**src/rtl/alu_pkg.sv**
```systemverilog
// Shared ALUControl code constants and exec-stage FSM encoding.
// Used by the ALU-control decoder, alu_core and alu_exec_stage.
package alu_pkg;

  localparam logic [2:0] ALU_ADD = 3'b010;
  localparam logic [2:0] ALU_SUB = 3'b110;
  localparam logic [2:0] ALU_AND = 3'b000;
  localparam logic [2:0] ALU_OR  = 3'b001;
  localparam logic [2:0] ALU_XOR = 3'b111;
  localparam logic [2:0] ALU_SLL = 3'b100;
  localparam logic [2:0] ALU_SRL = 3'b101;

  typedef enum logic {
    StIdle,
    StShift
  } state_e;

  function automatic logic is_shift_op(input logic [2:0] code);
    return (code == ALU_SLL) || (code == ALU_SRL);
  endfunction

endpackage

```
**src/rtl/alu_core.sv**
```systemverilog
// Combinational ALU datapath. Shift codes pass src_a through unless FAST_SHIFT_EN
// is defined, in which case they use a full barrel shifter.
module alu_core
  import alu_pkg::*;
#(
  parameter int unsigned WIDTH = 32,
  parameter int unsigned SHW   = 5
) (
  input  logic [2:0]       alu_control,
  input  logic [WIDTH-1:0] src_a,
  input  logic [WIDTH-1:0] src_b,
  output logic [WIDTH-1:0] result
);

  always_comb begin
    result = src_a + src_b;
    case (alu_control)
      ALU_SUB: result = src_a + ~src_b + WIDTH'(1);
      ALU_AND: result = src_a & src_b;
      ALU_OR:  result = src_a | src_b;
      ALU_XOR: result = src_a ^ src_b;
`ifdef FAST_SHIFT_EN
      ALU_SLL: result = src_a << src_b[SHW-1:0];
      ALU_SRL: result = src_a >> src_b[SHW-1:0];
`else
      // Iterative build: this path only serves shamt == 0.
      ALU_SLL: result = src_a;
      ALU_SRL: result = src_a;
`endif
      default: result = src_a + src_b;  // ADD and the 011 alias
    endcase
  end

endmodule

```
**src/rtl/alu_exec_stage.sv**
```systemverilog
// Registered ALU execute stage with valid/ready handshake and a one-entry result register.
// Shifts iterate one bit per cycle unless FAST_SHIFT_EN selects the single-cycle barrel shifter.
module alu_exec_stage
  import alu_pkg::*;
#(
  parameter int unsigned WIDTH = 32,
  parameter int unsigned SHW   = 5
) (
  input  logic             clk,
  input  logic             reset,
  input  logic             in_valid,
  output logic             in_ready,
  input  logic [2:0]       alu_control,
  input  logic [WIDTH-1:0] src_a,
  input  logic [WIDTH-1:0] src_b,
  output logic             out_valid,
  input  logic             out_ready,
  output logic [WIDTH-1:0] result,
  output logic             zero,
  output logic             busy
);

`ifdef FAST_SHIFT_EN
  localparam bit FastShift = 1'b1;
`else
  localparam bit FastShift = 1'b0;
`endif

  state_e           state_q, state_d;
  logic [WIDTH-1:0] work_q, work_d;
  logic [WIDTH-1:0] result_q, result_d;
  logic [SHW-1:0]   cnt_q, cnt_d;
  logic             srl_q, srl_d;
  logic             out_valid_q, out_valid_d;
  logic             zero_q, zero_d;

  logic [WIDTH-1:0] core_result;
  logic [WIDTH-1:0] shifted;
  logic [SHW-1:0]   shamt;
  logic             accept;
  logic             start_shift;

  alu_core #(
    .WIDTH (WIDTH),
    .SHW   (SHW)
  ) u_alu_core (
    .alu_control (alu_control),
    .src_a       (src_a),
    .src_b       (src_b),
    .result      (core_result)
  );

  assign shamt       = src_b[SHW-1:0];
  assign accept      = in_valid && in_ready;
  assign start_shift = !FastShift && accept && is_shift_op(alu_control) && (shamt != '0);
  assign shifted     = srl_q ? {1'b0, work_q[WIDTH-1:1]} : {work_q[WIDTH-2:0], 1'b0};

  // FSM state register
  always_ff @(posedge clk) begin
    if (reset) begin
      state_q <= StIdle;
    end else begin
      state_q <= state_d;
    end
  end

  // FSM next state
  always_comb begin
    state_d = state_q;
    unique case (state_q)
      StIdle:  if (start_shift) state_d = StShift;
      StShift: if (cnt_q == SHW'(1)) state_d = StIdle;
    endcase
  end

  // FSM outputs
  always_comb begin
    busy     = (state_q == StShift);
    in_ready = (state_q == StIdle) && (!out_valid_q || out_ready);
  end

  // Datapath next state
  always_comb begin
    work_d      = work_q;
    result_d    = result_q;
    cnt_d       = cnt_q;
    srl_d       = srl_q;
    out_valid_d = out_valid_q;
    if (out_valid_q && out_ready) begin
      out_valid_d = 1'b0;
    end
    if (state_q == StShift) begin
      // Output register is guaranteed empty here; entry required it free or draining.
      work_d = shifted;
      cnt_d  = cnt_q - SHW'(1);
      if (cnt_q == SHW'(1)) begin
        result_d    = shifted;
        out_valid_d = 1'b1;
      end
    end else if (accept) begin
      if (start_shift) begin
        work_d = src_a;
        cnt_d  = shamt;
        srl_d  = (alu_control == ALU_SRL);
      end else begin
        result_d    = core_result;
        out_valid_d = 1'b1;
      end
    end
    zero_d = (result_d == '0);
  end

  always_ff @(posedge clk) begin
    if (reset) begin
      work_q      <= '0;
      result_q    <= '0;
      cnt_q       <= '0;
      srl_q       <= 1'b0;
      out_valid_q <= 1'b0;
      zero_q      <= 1'b0;
    end else begin
      work_q      <= work_d;
      result_q    <= result_d;
      cnt_q       <= cnt_d;
      srl_q       <= srl_d;
      out_valid_q <= out_valid_d;
      zero_q      <= zero_d;
    end
  end

  assign out_valid = out_valid_q;
  assign result    = result_q;
  assign zero      = zero_q;

endmodule
```
**config.mk**
```make
export PLATFORM = asap7
export DESIGN_NAME = alu_exec_stage
export DESIGN_NICKNAME = d
export VERILOG_FILES = /design/src/rtl/alu_pkg.sv /design/src/rtl/alu_core.sv /design/src/rtl/alu_exec_stage.sv
export SDC_FILE = /design/constraint.sdc
export NUM_CORES = 1
export LEC_CHECK = 0
export ABC_AREA = 1
export BUFFER_PORTS_ARGS = -buffer_cell BUFx2_ASAP7_75t_R
export CAP_MARGIN = 20
export CELL_PAD_IN_SITES_DETAIL_PLACEMENT = 1
export CELL_PAD_IN_SITES_GLOBAL_PLACEMENT = 1
export CORE_ASPECT_RATIO = 0.5
export CORE_MARGIN = 2
export CORE_UTILIZATION = 47
export CORNER = WC
export DETAILED_ROUTE_END_ITERATION = 16
export PLACE_DENSITY = 0.8
export RECOVER_POWER = 100
export SETUP_SLACK_MARGIN = 20.0
export SLEW_MARGIN = 20
export SYNTH_ARGS = -nofsm -noshare
export SYNTH_HDL_FRONTEND = slang
export SYNTH_SLANG_ARGS = --single-unit
```
**constraint.sdc**
```tcl
# times in ps, capacitances in fF
create_clock -name clk -period 792 [get_ports clk]
set_clock_uncertainty 5 [all_clocks]
set_input_delay 79.2 -clock clk [delete_from_list [all_inputs] [get_ports clk]]
set_output_delay 79.2 -clock clk [all_outputs]
set_load 0.5 [all_outputs]
```
==> results of run 1 <==
## tightest hold or removal path: stages
cell and delay (ps):
BUFx2 39, AO32x1 38, OA21x2 35
## where the power goes
group	total (mW)	leakage [nW]	internal (mW)	switching (mW)
Clock	0.0761	45.4	0.0448	0.0313
Combinational	0.223	1690	0.0868	0.135
Sequential	0.106	199	0.0987	0.00739
## flip-flops by register name, summed over array words and instances, names as in the netlist
| name | flops |
|---|---|
| out_valid | 1 |
| result | 32 |
| work_q | 32 |
| zero | 1 |
| srl_q | 1 |
| cnt_q | 5 |
| busy | 1 |
## cell usage in the layout, fill, tap and decap left out, types with 12 or more instances in the layout
cell type	count
INVx1	209
NOR2x1	201
NAND2x1	196
AOI21x1	147
OAI21x1	143
AO21x1	125
BUFx2	120
AND2x2	111
DFFHQNx1	73
OA211x2	49
OA21x2	48
XOR2x2	28
OR2x2	26
OA22x2	21
NAND3x1	19
INVx2	17
OR3x1	17
AND3x1	14
XNOR2x2	14
OAI22x1	12
## area by class of cell
type	count	area share
multi-input cells	1244	0.733
clock buffers	14	0.0131
flip-flops and latches	73	0.120
clock inverters	1	0.000411
inverters	228	0.0580
well taps	123	0.0202
repair buffers	128	0.0557
## worst paths after layout
check,startpoint,endpoint,slack (ps)
setup reg to reg,busy,zero,57
hold reg to reg,result[20],result[20],105
hold / removal,src_b[4],cnt_q[4],90
setup / recovery,busy,zero,57
## metal layers
metal,vias to the layer above,global-route usage,part of all wire
M2,8234,0.284,0.36
M4,147,0.0444,0.16
M7,-,0,0
M6,0,0,0.00091
M5,2,0.0258,0.036
M1,5471,-,-
M3,1079,0.222,0.44
## cells by family after synthesis
group,Yosys count,share of synthesized area
flip-flops,73,0.126
AO/OA/AOI/OAI,579,0.384
adder cells (fa/ha/maj),9,0.00783
buffers and inverters,327,0.106
AND/OR/NAND/NOR,613,0.335
XOR/XNOR,43,0.0408
## stage by stage
stage	setup WS (ps)	cell area, µm²	utilization
after floorplan	194	169	-
after global placement	91.4	175	0.493
after detailed placement	81.4	175	0.493
after CTS	90.0	177	0.500
after global routing	31.3	178	0.501
final	57.1	178	0.501
==> flow_metrics.tcl, run 1 <==
set metrics [dict create \
    tritoncts "done" \
    regArea_um2 21.3 \
    synth_area_um2 169 \
    wl_m3_um 2420 \
    post-route-min-period_ps 735 \
    pin_count 107 \
    post-route-period-util 0.928 \
    clock_latency_ps 78 \
    insertedDiodeCount 0 \
    drtIter0Drc 289 \
    setup_viol 0 \
    syn_nets 1717 \
    power.density_mw_per_mm2 2290 \
    tns_ps 0 \
    synthArstFlopShare 0 \
    drive_above_1_share 0.285 \
    start_util 0.478 \
    cts_buffers 9 \
    hold_path_class "in2reg" \
    m4_wirelength_um 860 \
    cts_setup_buffers 0 \
    start_kind "register" \
    worstRegToRegCells 16 \
    crit_cells 16 \
    max_cap_violations 0 \
    grt_max_degree 72 \
    routed_wl_um 5480 \
    grt-ovfl-total 0 \
    clk_pin_slew_ps 25 \
    yosys.area.top_type "DFFHQNx1" \
    grt_pass1_vias 13749 \
    crit_required_ps 856 \
    ys_types 40 \
    rsz0062_at_grt "false" \
    layoutNonFillerInstCount 1811 \
    synth_area_leaders "DFFHQNx1, NOR2x1, NAND2x1" \
    worst-slew-pin-transition_ps 217 \
    drc_errors 0 \
    critical_path.top_delay_family "simple AND/OR/NAND/NOR gates" \
    hold_viol 0 \
    outcome "finished, final reports clean" \
    arrival_ps 798 \
    fp-row-count 49 \
    yosysWarningCount 1 \
    firstDrtPassIters 4 \
    total_leakage_power_nw 1930 \
    dp_hpwl_um 4640 \
    power_mw 0.406 \
    cts_sinks 73 \
    core_area_um2 354 \
    die_area_um2 538 \
    grt_pass1_wl_um 8010 \
    cpMaxStageDelayCell "DFFHQNx1" \
    syn_inst 1644 \
    cp_num_buf_inv 2 \
    max_freq_ghz 1.36 \
    nets 1757 \
    grt_use_total 0.119 \
    dieWidth_um 30.9 \
    nFillCells 2713 \
    ant_nets 0 \
    m2_length_um 1990 \
    port_buffers 106 \
    area_delta_synth_final_pct 4.78 \
    synth_commonest_cells "INVx1, NOR2x1, NAND2x1" \
    synth-main-ff-cell "DFFHQNx1" \
    die_height_um 17.4 \
    htree_levels 3 \
    synth_top_area_frac 0.126 \
    slew_headroom 0.322 \
    yosysSeqAreaShare 0.126 \
    route.vias.total 14933 \
    via_per_inst 8.25 \
    ctsHoldBuffers 0 \
    crit_path_max_incr_delay_ps 142 \
    avgSynthCellArea_um2 0.103 \
    cp-end-kind "register" \
    root_buffer "BUFx8" \
    multi_input_area_um2 130 \
    clock_path_buffers 2 \
    crit_type "reg2reg" \
    irDropWorstVdd_mv 1.11 \
    ys_ff_latch 73 \
    dp.cells 1794 \
    avgRoutedWirePerCell_um 3.02 \
    synth_most_common_cell "INVx1" \
    hold_depth 3 \
    whs_ps 89.8 \
    path_max_fanout 27 \
    post_cts_resized 0 \
    crit_chain "INVx4, NOR2x1, AND2x2, NAND2x2, BUFx3, NOR2x1, NAND2x1, AOI21x1, NAND2x1, NOR2x1, NAND3x1, NOR3x1, NAND3x1, NOR3x1, NAND3x1, NOR3x1" \
    slew_violations 0 \
    place_congestion 0.654 \
]
No activity file was read; power rests on OpenSTA's default activity.
==> run 2, diff against run 1 <==
--- a/config.mk
+++ b/config.mk
@@ -16,5 +16,5 @@
 export CORNER = WC
 export DETAILED_ROUTE_END_ITERATION = 16
-export PLACE_DENSITY = 0.8
+export PLACE_DENSITY = 0.88
 export RECOVER_POWER = 100
 export SETUP_SLACK_MARGIN = 20.0
--- a/constraint.sdc
+++ b/constraint.sdc
@@ -4,3 +4,3 @@
 set_input_delay 79.2 -clock clk [delete_from_list [all_inputs] [get_ports clk]]
 set_output_delay 79.2 -clock clk [all_outputs]
-set_load 0.5 [all_outputs]
+set_load 1 [all_outputs]
==> flow_metrics.tcl, run 2 (synthesis gave the netlist of run 1 again) <==
set metrics [dict create \
    outcome "finished, final reports clean" \
    ant_nets 0 \
    final_common_cell "INVx1" \
    dp.cells 1793 \
    fp-row-count 49 \
    firstDrtPassIters 4 \
    total_leakage_power_nw 1920 \
    dp_hpwl_um 4350 \
    core_area_um2 354 \
    post_cts_resized 0 \
    worst-slew-pin-transition_ps 228 \
    dieWidth_um 30.9 \
    wl_m3_um 2290 \
    place_ws_ps 89.0 \
    root_buffer "BUFx8" \
    insertedDiodeCount 0 \
    grt-ovfl-total 0 \
    irDropWorstVdd_mv 0.949 \
    cts_buffers 9 \
    m3_usage 0.210 \
    m2_usage 0.277 \
    nFillCells 2772 \
    hold_path_class "in2reg" \
    via_per_inst 8.22 \
    tns_ps 0 \
    post-route-period-util 0.878 \
    path_common_cell "NOR2x1" \
    area_delta_synth_final_pct 4.40 \
    nets 1756 \
    start_util 0.478 \
    cp-end-kind "register" \
    route.vias.total 14874 \
    grt_max_degree 80 \
    start_kind "register" \
    pin_count 107 \
    cts_setup_buffers 0 \
    tritoncts "done" \
    avgRoutedWirePerCell_um 2.87 \
    reg2reg_slack_ps 97 \
    grt_pass1_vias 13340 \
    drtIter0Drc 337 \
    max_cap_violations 0 \
    die_height_um 17.4 \
    crit_type "reg2reg" \
    routed_wl_um 5190 \
    layoutNonFillerInstCount 1809 \
    clock_path_buffers 2 \
    slew_violations 0 \
    grt_use_total 0.113 \
    slew_headroom 0.288 \
    drive_above_1_share 0.285 \
    m4_wirelength_um 846 \
    power.density_mw_per_mm2 2230 \
    clock_latency_ps 76 \
    crit_required_ps 855 \
    drc_errors 0 \
    port_buffers 106 \
    setup_viol 0 \
    place_congestion 0.645 \
    rsz0062_at_grt "false" \
    crit_chain "INVx4, NOR2x1, AND2x2, NAND2x2, INVx1, BUFx2, OA211x2, OAI21x1, NOR2x1, OAI21x1, NOR2x1, NAND3x1, NOR3x1" \
    htree_levels 3 \
    clk_pin_slew_ps 22 \
    arrival_ps 758 \
    crit_path_max_incr_delay_ps 120 \
    cpMaxStageDelayCell "DFFHQNx3" \
    post-route-min-period_ps 695 \
    mostFrequentLayoutCells "INVx1, NOR2x1, NAND2x1, AOI21x1, OAI21x1" \
    ctsHoldBuffers 0 \
    m2_length_um 1860 \
    top_usage_layer "M2" \
    path_max_fanout 27 \
    setup_ws_ps 96.7 \
    grt_use_m4 0.0317 \
    cts_sinks 73 \
    grt_pass1_wl_um 7600 \
    max_freq_ghz 1.44 \
    die_area_um2 538 \
    hold_viol 0 \
]
[run 2: path summary, 6_finish.rpt]
| check | start | end | cells past startpoint |
|---|---|---|---|
| setup / recovery | busy | zero | 13 |
| hold / removal | out_ready | out_valid | 4 |
| setup reg to reg | busy | zero | 13 |
| hold reg to reg | result[17] | result[17] | 2 |
[run 2: layer usage]
layer | vias to the layer above | part of all wire
M4 | 163 | 0.16
M3 | 1127 | 0.44
M2 | 8113 | 0.36
M7 | - | 0
M1 | 5467 | -
M5 | 4 | 0.039
M6 | 0 | 0.00077
[run 2: worst max-delay path, delay by kind of cell (launching register included)]
kind | cells | cell delay [ps]
flip-flops | 1 | 120
AND/OR/NAND/NOR | 7 | 209
AO/OA/AOI/OAI | 3 | 120
buffers and inverters | 3 | 220
[run 2: final cells by class]
type	instances	area (µm²)	share of cell area
timing repair buffer	127	9.58	0.0541
tap	123	3.59	0.0203
inverter	228	10.3	0.0582
multi-input combinational	1244	130	0.735
sequential	73	21.3	0.120
clock buffer	14	2.03	0.0115
[run 2: power by group]
part           switching, mW  internal [mW]  total, mW
Sequential           0.00673         0.0988      0.106
Combinational          0.135         0.0866      0.223
Clock                 0.0298         0.0366     0.0664
Total                  0.171          0.222      0.395
[run 2: per-stage QoR]
| step | utilization | power (mW) | hold WS (ps) | cell area [µm²] |
|---|---|---|---|---|
| global route | 0.499 | 0.407 | 83.3 | 177 |
| detailed placement | 0.493 | 0.328 | 101 | 175 |
| finish | 0.499 | 0.395 | 84.8 | 177 |
| CTS | 0.499 | 0.392 | 85.6 | 177 |
| global placement | 0.493 | 0.325 | 102 | 175 |
| floorplan | - | 0.291 | 96.7 | 169 |
